--- src/rtl/kernel_exec_timer.sv ---
// Kernel execution timer: measures how long the synchronized kernel-active level
// stays high plus a fixed writeback tail, and reports it together with the test exit code.
module kernel_exec_timer #(
    parameter int CNT_W       = 32,
    parameter int WB_LATENCY  = 5,
    parameter int SYNC_STAGES = 2
) (
    input  logic             sys_clk,
    input  logic             sys_rst_n,
    input  logic             trig_i,
    input  logic             clear_i,
    input  logic             exit_valid_i,
    input  logic [31:0]      exit_value_i,
    output logic             rpt_valid_o,
    input  logic             rpt_ready_i,
    output logic [CNT_W-1:0] rpt_cycles_o,
    output logic [7:0]       rpt_count_o,
    output logic             rpt_multi_o,
    output logic             rpt_ovf_o,
    output logic [31:0]      rpt_exit_value_o,
    output logic             busy_o,
    output logic [1:0]       dbg_state_o
);

    typedef enum logic [1:0] {
        S_IDLE   = 2'd0,
        S_RUN    = 2'd1,
        S_TAIL   = 2'd2,
        S_REPORT = 2'd3
    } state_t;

    localparam logic [CNT_W-1:0] CNT_MAX = '1;
    localparam logic [CNT_W-1:0] CNT_ONE = CNT_W'(1);
    localparam logic [3:0]       WB_LAT  = 4'(WB_LATENCY);

    // ------------------------------------------------------------------
    // trig_i synchronizer; trig_p is kept with the synchronizer so that a
    // clear never manufactures a false rise while the kernel is running.
    // ------------------------------------------------------------------
    logic [SYNC_STAGES-1:0] sync_q;
    logic                   trig_s;
    logic                   trig_p;
    logic                   rise;
    logic                   fall;

    always_ff @(posedge sys_clk or negedge sys_rst_n) begin
        if (!sys_rst_n) begin
            sync_q <= '0;
            trig_p <= 1'b0;
        end else begin
            sync_q <= {sync_q[SYNC_STAGES-2:0], trig_i};
            trig_p <= sync_q[SYNC_STAGES-1];
        end
    end

    assign trig_s = sync_q[SYNC_STAGES-1];
    assign rise   = trig_s & ~trig_p;
    assign fall   = ~trig_s & trig_p;

    // ------------------------------------------------------------------
    // Measurement state
    // ------------------------------------------------------------------
    state_t             state_q, state_d;
    logic [CNT_W-1:0]   cnt_q, cnt_d;
    logic [CNT_W-1:0]   cnt_inc;
    logic [3:0]         tail_q, tail_d;
    logic [CNT_W-1:0]   last_q, last_d;
    logic [7:0]         count_q, count_d;
    logic               ovf_q, ovf_d;
    logic [31:0]        exit_val_q, exit_val_d;
    logic               pend_q, pend_d;
    logic               commit;
    logic [CNT_W-1:0]   commit_val;

    assign cnt_inc = (cnt_q == CNT_MAX) ? CNT_MAX : cnt_q + CNT_ONE;

    always_ff @(posedge sys_clk or negedge sys_rst_n) begin
        if (!sys_rst_n) begin
            state_q    <= S_IDLE;
            cnt_q      <= '0;
            tail_q     <= '0;
            last_q     <= '0;
            count_q    <= '0;
            ovf_q      <= 1'b0;
            exit_val_q <= '0;
            pend_q     <= 1'b0;
        end else begin
            state_q    <= state_d;
            cnt_q      <= cnt_d;
            tail_q     <= tail_d;
            last_q     <= last_d;
            count_q    <= count_d;
            ovf_q      <= ovf_d;
            exit_val_q <= exit_val_d;
            pend_q     <= pend_d;
        end
    end

    always_comb begin
        state_d    = state_q;
        cnt_d      = cnt_q;
        tail_d     = tail_q;
        last_d     = last_q;
        count_d    = count_q;
        ovf_d      = ovf_q;
        exit_val_d = exit_val_q;
        pend_d     = pend_q;
        commit     = 1'b0;
        commit_val = cnt_q;

        // Exit strobes are captured in every state but REPORT; the last one wins.
        if (exit_valid_i && (state_q != S_REPORT)) begin
            exit_val_d = exit_value_i;
            pend_d     = 1'b1;
        end

        case (state_q)
            S_IDLE: begin
                if (rise) begin
                    cnt_d   = CNT_ONE;
                    state_d = S_RUN;
                end else if (pend_q) begin
                    state_d = S_REPORT;
                end
            end

            S_RUN: begin
                if (fall) begin
                    if (WB_LAT == 4'd0) begin
                        commit     = 1'b1;
                        commit_val = cnt_q;
                        state_d    = S_IDLE;
                    end else begin
                        tail_d  = WB_LAT;
                        state_d = S_TAIL;
                    end
                end else if (trig_s) begin
                    cnt_d = cnt_inc;
                    if (cnt_inc == CNT_MAX) begin
                        ovf_d = 1'b1;
                    end
                end
            end

            S_TAIL: begin
                // A new kernel launch cuts the tail short and starts a fresh run.
                if (rise) begin
                    commit     = 1'b1;
                    commit_val = cnt_q;
                    cnt_d      = CNT_ONE;
                    state_d    = S_RUN;
                end else begin
                    cnt_d = cnt_inc;
                    if (cnt_inc == CNT_MAX) begin
                        ovf_d = 1'b1;
                    end
                    if (tail_q == 4'd1) begin
                        commit     = 1'b1;
                        commit_val = cnt_inc;
                        state_d    = S_IDLE;
                    end else begin
                        tail_d = tail_q - 4'd1;
                    end
                end
            end

            S_REPORT: begin
                // Report handshake: rpt_valid_o is a pure function of the state
                // register and holds every rpt_* output until rpt_ready_i is seen
                // high; the transfer happens on the edge where both are high.
                if (rpt_ready_i) begin
                    state_d    = S_IDLE;
                    pend_d     = 1'b0;
                    last_d     = '0;
                    count_d    = '0;
                    ovf_d      = 1'b0;
                    exit_val_d = '0;
                end
            end

            default: begin
                state_d = S_IDLE;
            end
        endcase

        if (commit) begin
            last_d  = commit_val;
            count_d = (count_q == 8'hFF) ? 8'hFF : count_q + 8'd1;
        end

        if (clear_i) begin
            state_d    = S_IDLE;
            cnt_d      = '0;
            tail_d     = '0;
            last_d     = '0;
            count_d    = '0;
            ovf_d      = 1'b0;
            exit_val_d = '0;
            pend_d     = 1'b0;
        end
    end

    assign rpt_valid_o      = (state_q == S_REPORT);
    assign rpt_cycles_o     = last_q;
    assign rpt_count_o      = count_q;
    assign rpt_multi_o      = (count_q > 8'd1);
    assign rpt_ovf_o        = ovf_q;
    assign rpt_exit_value_o = exit_val_q;
    assign busy_o           = (state_q == S_RUN) || (state_q == S_TAIL);
    assign dbg_state_o      = state_q;

endmodule

--- config.mk ---
export PLATFORM = asap7
export DESIGN_NAME = kernel_exec_timer
export DESIGN_NICKNAME = d
export VERILOG_FILES = /design/src/rtl/kernel_exec_timer.sv
export SDC_FILE = /design/constraint.sdc
export NUM_CORES = 1
export LEC_CHECK = 0
export BUFFER_PORTS_ARGS = -buffer_cell BUFx4_ASAP7_75t_R
export CAP_MARGIN = 20
export CELL_PAD_IN_SITES_DETAIL_PLACEMENT = 0
export CELL_PAD_IN_SITES_GLOBAL_PLACEMENT = 1
export CORE_MARGIN = 2.5
export CORE_UTILIZATION = 50
export CORNER = BC
export DETAILED_ROUTE_END_ITERATION = 8
export GPL_TIMING_DRIVEN = 0
export PLACE_DENSITY = 0.85
export SETUP_SLACK_MARGIN = 20.0
export SLEW_MARGIN = 15
export SYNTH_ARGS = -nofsm -noshare
export SYNTH_HDL_FRONTEND = slang
export SYNTH_SLANG_ARGS = --single-unit
--- constraint.sdc ---
# times in ps, capacitances in fF
create_clock -name sys_clk -period 780 [get_ports sys_clk]
set_input_delay 78 -clock sys_clk [delete_from_list [all_inputs] [get_ports sys_clk]]
set_output_delay 78 -clock sys_clk [all_outputs]
set_load 2 [all_outputs]
==> impl_metrics.ini, run 1 <==
[layout]
area_growth_syn_to_layout_pct = 25.9
drive_gt1_frac = 0.322
nets = 973
antennaDiodeCount = 0
layout_common_cells = BUFx4, DFFASRHQNx1, TIEHIx1
fin_util = 0.650

[clocking]
post-cts-setup-buffer-count = 0
cts_root_buffer = BUFx4
clock_latency_ps = 61
cts_max_path_buffers = 2
cts_buffers = 17
cts_max_level = 4
clkSlewWorstSetupHoldPaths_ps = 10
cts_tree = built
hold_buffers = 0
post_cts_resized = 0
clock-sinks = 115

[yosys]
synth-simple-area-share = 0.186
post_synth_num_cell_types = 41
synthAdderAreaFrac = 0
ys.warnings.count = 1
ys_ff_latch = 115
ys_seq_area_frac = 0.453
postSynthCellCount = 687
synth-compound-area-share = 0.256
synth_area_per_cell_um2 = 0.140
synth_comb_area_leader = compound AO/OA/AOI/OAI gates
synth_area_um2 = 96.3
synth_xor_area_frac = 0.0133

[global_route]
grt_pass1_vias = 6778
grt_pass1_wl_um = 3750
grt-ovfl-total = 0
grt_max_degree = 116
grt_usage = 0.0812

[outcome]
status = finished, final reports clean

[worst_setup_path]
start_kind = flip-flop
critical_path_class = flip-flop to flip-flop
worst_setup_path_end_kind = flip-flop
r2r-start = cnt_q[1]
crit_start = cnt_q[1]
reg2reg_depth = 8
critPathRequiredTime_ps = 825
r2r_setup_slack_ps = 490
rr_endpoint = rpt_ovf_o
cp_max_fo = 9
critical_path_arrival_ps = 335

[job]
maxCapViolations = 0

[power_and_ir_drop]
p_per_area_nw_per_um2 = 5560
max-vdd-ir-drop_uv = 1790
p_leak_nw = 63.5
fin_total_pwr_w = 0.000674

[sta]
hold_ws_ps = 21.4
finalHoldViolations = 0
fmax_ghz = 3.45
period_needed_ps = 290
post-route-period-util = 0.371
maxSlewViolCount = 0
setup_viol = 0
worst_pin_slew_ps = 116
skew_ps = 3.72
slew_headroom = 0.638
finalSetupTns_ps = 0
rsz0062_at_grt = no
setup_ws_ps = 490

[min_path]
min-delay-path-class = input pin to flip-flop
min_from = trig_i
hold-path-endpoint = sync_q[0]
hold_depth = 1

[drt]
drc = 0
routed_wirelength_um = 2420
num_vias = 7449
postRouteAntennaNets = 0
via_per_inst = 7.14
wl_per_cell_um = 2.32
dr.pass1.iters = 4
drt_iter0_drc = 268

[floorplanning]
start_util = 0.516
core_um2 = 187
num_rows = 50
die-area_um2 = 356
die_h_um = 18.9
die_w_um = 18.9
ios = 116

[place]
hpwl_um = 1840
gp_congestion = 0.586
pre_cts_slack_ps = 497
numPortBuffers = 114
layer usage:
metal / up-vias / wire length (um) / global-route usage
M3: 540 / 1170 / 0.158
M6: 0 / 2 / 0
M4: 81 / 261 / 0.0292
M2: 4074 / 906 / 0.186
M5: 3 / 84 / 0.0229
M1: 2751 / - / -
M7: - / 0 / 0
cell type report:
cell class                 instances  area [um^2]
buffer                            51         4.14
clock buffer                      25         4.94
clock inverter                     2        0.175
fill                            1032         65.4
inverter                         107         4.68
multi-input combinational        413         43.8
sequential                       115         43.6
tap                              100         2.92
tie                              115         5.03
timing repair buffer             115         12.0
Yosys cell counts (all sizes together):
cell type	instances	area (um^2)
OR5	2	0.233
OR4	21	2.17
AO31	4	0.933
OR2	21	1.87
INV	107	4.68
AND5	3	0.350
AO22	7	0.948
AOI221	1	0.204
NAND2	74	6.47
OAI21	24	2.80
BUF	51	4.14
AO21	40	3.50
AOI211	3	0.525
AND4	5	0.510
OA22	1	0.146
OA21	22	2.25
AOI22	1	0.146
DFFASRHQN	115	43.6
XOR2	4	0.642
XNOR2	4	0.642
NAND3	1	0.160
OA211	36	4.20
AND3	14	1.24
AOI21	11	1.28
OAI22	27	3.94
AO32	31	3.63
TIEHI	1	0.0437
NOR2	18	1.63
OR3	26	2.29
AND2	11	0.962
AO221	1	0.146
power by group:
group / internal, W / switching [W]
Combinational: 0.000100 / 0.000125
Sequential: 0.000166 / 0.0000165
Clock: 0.000177 / 0.0000894
through the flow:
| stage | instances | area (um^2) |
|---|---|---|
| CTS | 1042 | 121 |
| global route | 1043 | 121 |
| detailed placement | 1015 | 116 |
| finish | 1043 | 121 |
| global placement | 1015 | 116 |
| floorplan | 801 | 101 |
worst max-delay path, cell delays in order, from the launching register on:
cell         delay (ps)
DFFASRHQNx1          59
OR4x2                46
OR3x1                25
BUFx6f               17
OR3x1                31
XOR2x2               33
AND4x1               23
OA211x2              21
AO31x2               15
registers in the layout (all words and copies together), names as in the netlist:
| name | flops |
|---|---|
| tail_q | 4 |
| trig_p | 1 |
| rpt_ovf_o | 1 |
| rpt_exit_value_o | 32 |
| sync_q | 2 |
| pend_q | 1 |
| dbg_state_o | 2 |
| rpt_count_o | 8 |
| cnt_q | 32 |
| rpt_cycles_o | 32 |
how the worst max path moves through the flow:
stage                end  slack [ps]  cells after the start
6_report       rpt_ovf_o         490                      8
4_1_cts        rpt_ovf_o         493                      8
3_5_place_dp   rpt_ovf_o         497                      8
2_1_floorplan  rpt_ovf_o         513                      8
3_3_place_gp   rpt_ovf_o         497                      8
5_1_grt        rpt_ovf_o         485                      8
kinds of logic after synthesis:
group	count (synthesis)
AO/OA/AOI/OAI	209
XOR/XNOR	8
buffers and inverters	158
other	1
AND/OR/NAND/NOR	196
flip-flops	115
Note: power is estimated with default switching activity, not from simulation.
==> run 2, diff against run 1 <==
--- a/config.mk
+++ b/config.mk
@@ -5,16 +5,17 @@
 export SDC_FILE = /design/constraint.sdc
 export NUM_CORES = 1
 export LEC_CHECK = 0
+export ABC_AREA = 1
 export BUFFER_PORTS_ARGS = -buffer_cell BUFx4_ASAP7_75t_R
 export CAP_MARGIN = 20
 export CELL_PAD_IN_SITES_DETAIL_PLACEMENT = 0
 export CELL_PAD_IN_SITES_GLOBAL_PLACEMENT = 1
 export CORE_MARGIN = 2.5
-export CORE_UTILIZATION = 50
+export CORE_UTILIZATION = 46
 export CORNER = BC
 export DETAILED_ROUTE_END_ITERATION = 8
 export GPL_TIMING_DRIVEN = 0
-export PLACE_DENSITY = 0.85
+export PLACE_DENSITY = 0.79
 export SETUP_SLACK_MARGIN = 20.0
 export SLEW_MARGIN = 15
 export SYNTH_ARGS = -nofsm -noshare
==> constraint.sdc (replaced) <==
# times in ps, capacitances in fF
create_clock -name sys_clk -period 300 [get_ports sys_clk]
set_input_delay 30 -clock sys_clk [delete_from_list [all_inputs] [get_ports sys_clk]]
set_output_delay 30 -clock sys_clk [all_outputs]
set_load 2 [all_outputs]
==> impl_metrics.ini, run 2 <==
[outcome]
status = finished, final reports clean

[layout]
drive_gt1_frac = 0.354
antennaDiodeCount = 0
seqCellArea_um2 = 43.6
layout_common_cells = INVx1, BUFx4, DFFASRHQNx1, TIEHIx1, BUFx2
stdcell_area_um2 = 136
layout_commonest_cell = INVx1
final.fill_count = 1271
area_growth_syn_to_layout_pct = 31.1
multi_input_area_um2 = 50.8
nets = 1162

[sta]
skew_ps = 4.05
rsz0062_at_grt = no
fmax_ghz = 3.72
maxSlewViolCount = 0
period_needed_ps = 269
finalHoldViolations = 0
worst_pin_slew_ps = 112
setup_viol = 0
post-route-period-util = 0.897
slew_headroom = 0.650
finalSetupTns_ps = 0

[min_path]
min-delay-path-class = input pin to asynchronous set/reset pin

[global_route]
grt_pass1_vias = 7411
grt-ovfl-total = 0
grt_usage = 0.0761
grt_max_degree = 116
grt_pass1_wl_um = 3950

[drt]
drc = 0
num_vias = 8028
wl_m4_um = 300
postRouteAntennaNets = 0
route.m3.wl_um = 1230
drt_iter0_drc = 92
m2_length_um = 936
dr.pass1.iters = 4
via_per_inst = 6.45
wl_per_cell_um = 2.04
routed_wirelength_um = 2540
top_layer = M5

[place]
numPortBuffers = 115
hpwl_um = 1930
placed_cell_area_um2 = 123
gp_congestion = 0.571

[clocking]
cts_buffers = 17
clkSlewWorstSetupHoldPaths_ps = 12
cts_root_buffer = BUFx4
clock_latency_ps = 62
cts_tree = built
clock-sinks = 115
cts_max_level = 4
cts_max_path_buffers = 2

[floorplanning]
num_rows = 54
die_w_um = 20.0
die-area_um2 = 400
start_util = 0.475
die_h_um = 20.0
core_um2 = 218
ios = 116

[yosys]
synth-main-ff-cell = DFFASRHQNx1
synth_common_cells = INVx1, DFFASRHQNx1, NOR2x1
postSynthCellCount = 787
synth_area_um2 = 104
synthTopCellsByArea = DFFASRHQNx1, NOR2x1, OA21x2, NAND2x1, OAI21x1
synth_area_per_cell_um2 = 0.132
yosysTopAreaCell = DFFASRHQNx1
ys_seq_area_frac = 0.421
synth_top_area_share = 0.421
ys.warnings.count = 1
ys_ff_latch = 115
yosysMostFrequentCell = INVx1
post_synth_num_cell_types = 28
ys_async_sr_fraction = 1.00

[worst_setup_path]
critical_path_class = flip-flop to flip-flop
start_kind = flip-flop
cp_max_fo = 10
r2r-start = dbg_state_o[0]
critPathRequiredTime_ps = 346
critical_path_arrival_ps = 315
reg2reg_depth = 9
worst_setup_path_end_kind = flip-flop
rr_endpoint = rpt_cycles_o[23]
r2r_setup_slack_ps = 31

[power_and_ir_drop]
p_per_area_nw_per_um2 = 13500
max-vdd-ir-drop_uv = 4680
p_leak_nw = 72.3

[job]
maxCapViolations = 0
run 2: changes by cell type after synthesis, sizes merged, moves of 26 or more:
cell,previous run,this run
OR3,26,0
OA21,22,75
OA211,36,9
OAI21,24,55
NOR2,18,93
AO21,40,66
run 2: per-layer routing:
| layer | vias to the layer above | GRT usage |
|---|---|---|
| M2 | 4420 | 0.159 |
| M4 | 78 | 0.0410 |
| M3 | 417 | 0.152 |
| M1 | 3113 | - |
| M7 | - | 0 |
| M6 | 0 | 0 |
| M5 | 0 | 0.0204 |
run 2: cell families after synthesis:
group / share of synthesized area
simple gates: 0.194
buf+inv: 0.0892
xor+xnor: 0.00929
compound gates: 0.287
flops: 0.421
other cells: 0.000422
run 2: area by class of cell:
type	instances	share of cell area
Multi-Input combinational cell	497	0.374
Sequential cell	115	0.321
Timing Repair Buffer	204	0.138
Inverter	131	0.0426
Tie cell	115	0.0370
Clock buffer	22	0.0318
Buffer	43	0.0261
Tap cell	108	0.0232
Clock inverter	10	0.00623
run 2: where the power goes:
group	switching [W]	internal [W]
clock	0.000270	0.000419
combinational	0.000373	0.000288
sequential	0.0000364	0.000444
run 2: critical path: stages (launching register included):
cell	delay, ps
DFFASRHQNx1	52
INVx1	25
NOR2x1	26
NAND2x1	18
NOR2x1	27
INVx2	22
BUFx2	31
AO21x1	20
AO21x1	18
OAI21x1	6
run 2: worst max-delay path by stage:
stage                   start  slack, ps                to
6_report       dbg_state_o[0]         31  rpt_cycles_o[23]
5_1_grt        dbg_state_o[0]         21  rpt_cycles_o[23]
4_1_cts        dbg_state_o[1]         20         cnt_q[15]
3_5_place_dp         cnt_q[7]         15         rpt_ovf_o
3_3_place_gp         cnt_q[6]         15         rpt_ovf_o
2_1_floorplan  dbg_state_o[1]         48         cnt_q[26]
run 2: per-stage QoR:
| stage | setup slack [ps] | utilization | std cells | hold slack (ps) | total power, W |
|---|---|---|---|---|---|
| 2_1_floorplan | 47.8 | - | 901 | 13.1 | 0.000943 |
| 3_5_place_dp | 15.3 | 0.566 | 1124 | 31.8 | 0.00112 |
| 3_3_place_gp | 15.1 | 0.566 | 1124 | 31.2 | 0.00112 |
| 6_report | 30.9 | 0.623 | 1245 | 4.74 | 0.00183 |
| 4_1_cts | 19.8 | 0.616 | 1231 | 3.37 | 0.00183 |
| 5_1_grt | 21.5 | 0.623 | 1245 | 3.12 | 0.00189 |
run 2: repair_timing:
action	in CTS	in global routing
pin swaps	1	2
endpoints found under the setup margin	8	41
setup buffers	7	10
gates resized for setup	2	5
hold buffers	68	3
endpoints found under the hold margin	36	54
==> run 3, diff against run 2 <==
--- a/config.mk
+++ b/config.mk
@@ -10,6 +10,7 @@
 export CAP_MARGIN = 20
 export CELL_PAD_IN_SITES_DETAIL_PLACEMENT = 0
 export CELL_PAD_IN_SITES_GLOBAL_PLACEMENT = 1
+export CORE_ASPECT_RATIO = 0.7
 export CORE_MARGIN = 2.5
 export CORE_UTILIZATION = 46
 export CORNER = BC
==> impl_metrics.ini, run 3 (synthesized netlist as in run 2, its figures left out) <==
[outcome]
status = finished, final reports clean

[worst_setup_path]
critPathRequiredTime_ps = 354
slowest_delay_ps = 42
crit_top_cell = NOR2x2
critical-path-slowest-cell = DFFASRHQNx1
critical_path_class = flip-flop to flip-flop
cp_cell_sequence = BUFx6f > NOR2x2 > NAND2x2 > NOR2x2 > NAND2x2 > NOR2x2 > INVx2 > BUFx4f > OAI21x1 > NAND2x1 > NOR3x1 > NAND2x1 > AOI21x1
start_kind = flip-flop
critical_path_arrival_ps = 327
worst_setup_path_end_kind = flip-flop
cp_max_fo = 10

[clocking]
cts_buffers = 17
clock-sinks = 115
cts_root_buffer = BUFx4
clock_latency_ps = 64
cts_max_path_buffers = 2
cts_tree = built
cts_max_level = 4
clkSlewWorstSetupHoldPaths_ps = 11

[sta]
period_needed_ps = 273
rsz0062_at_grt = yes
maxSlewViolCount = 0
hold_ws_ps = 5.25
fmax_ghz = 3.67
worst_pin_slew_ps = 99.7
slew_headroom = 0.688
finalHoldViolations = 0
post-route-period-util = 0.909
skew_ps = 5.83
finalSetupTns_ps = 0
setup_viol = 0

[global_route]
grt_pass1_vias = 7300
busiest_layer = M2
grt_max_degree = 116
use_m2 = 0.201
grtUsagem4 = 0.0272
grt_usage = 0.0800
grtUsagem3 = 0.142
grt_pass1_wl_um = 4070
grt-ovfl-total = 0

[drt]
num_vias = 8285
via_per_inst = 6.76
routed_wirelength_um = 2650
wl_m4_um = 243
dr.pass1.iters = 2
drt_iter0_drc = 172
m2_length_um = 1160
drc = 0
postRouteAntennaNets = 0
route.m3.wl_um = 1170
wl_per_cell_um = 2.16

[place]
hpwl_um = 2020
gp_congestion = 0.568
placed_cell_area_um2 = 123
placedCellCount = 1106
numPortBuffers = 115

[floorplanning]
die-area_um2 = 403
start_util = 0.477
ios = 116
die_w_um = 22.9
die_h_um = 17.6
core_um2 = 217
num_rows = 45

[job]
maxCapViolations = 0

[power_and_ir_drop]
p_per_area_nw_per_um2 = 13700
p_leak_nw = 72.3
max-vdd-ir-drop_uv = 5290

[layout]
antennaDiodeCount = 0
layout_commonest_cell = INVx1
layout_common_cells = INVx1, BUFx4, DFFASRHQNx1, TIEHIx1, BUFx2
nets = 1161
area_growth_syn_to_layout_pct = 30.8
fin_util = 0.624
stdcell_area_um2 = 136
drive_gt1_frac = 0.354
fin_cells = 1225

[min_path]
min-delay-path-class = input pin to flip-flop
==> run 3: changes by cell type in the layout (fill, tap and decap cells not counted), sizes merged <==
cell,delta
BUF,+2
INV,-4
==> run 3: layout make-up <==
class / count / area, um^2
fillers: 1251 / 81.7
multi-input cells: 497 / 50.9
flip-flops and latches: 115 / 43.6
repair buffers: 203 / 18.9
inverters: 131 / 5.79
tie cells: 115 / 5.03
clock buffers: 25 / 4.69
plain buffers: 43 / 3.56
well taps: 90 / 2.62
clock inverters: 6 / 0.496
==> run 3: report_power, final <==
group	switching, W	internal, W	total, W
clock network	0.000253	0.000443	0.000696
logic	0.000385	0.000291	0.000676
registers	0.0000355	0.000445	0.000480
==> run 3: per-stage QoR <==
step	worst slack, ps	total power [W]
after detailed placement	14.8	0.00112
after floorplan	47.8	0.000943
after global placement	14.6	0.00112
final	27.4	0.00185
after global routing	16.7	0.00192
after CTS	16.8	0.00184
==> run 3: what timing repair did <==
action / in CTS / in global routing
hold endpoints to repair: 36 / 56
gates resized for setup: 4 / 5
setup buffers: 5 / 9
gates cloned: 0 / 0
hold buffers: 68 / 4
pin swaps: 1 / 2
endpoints found under the setup margin: 30 / 24
==> run 3: path summary, 6_finish.rpt <==
| kind | cells past startpoint | slack (ps) | end | from |
|---|---|---|---|---|
| min in group asynchronous | 5 | 11 | rpt_cycles_o[26] | sys_rst_n |
| max reg2reg | 13 | 27 | rpt_ovf_o | cnt_q[1] |
| max in group asynchronous | 7 | 193 | rpt_cycles_o[3] | sys_rst_n |
| min | 4 | 5 | tail_q[2] | clear_i |
| max | 13 | 27 | rpt_ovf_o | cnt_q[1] |
| min reg2reg | 1 | 32 | sync_q[1] | sync_q[0] |
==> run 3: worst max-delay path, delay by kind of cell, from the launching register on <==
kind                   cells  cell delay [ps]
flip-flops                 1               42
AND/OR/NAND/NOR            8              132
buffers and inverters      3               62
AO/OA/AOI/OAI              2               19
==> run 3: metal layers <==
layer / share of wire / up-vias
M1: - / 3110
M2: 0.44 / 4621
M3: 0.44 / 448
M4: 0.092 / 104
M5: 0.031 / 2
M6: 0 / 0
M7: 0 / -
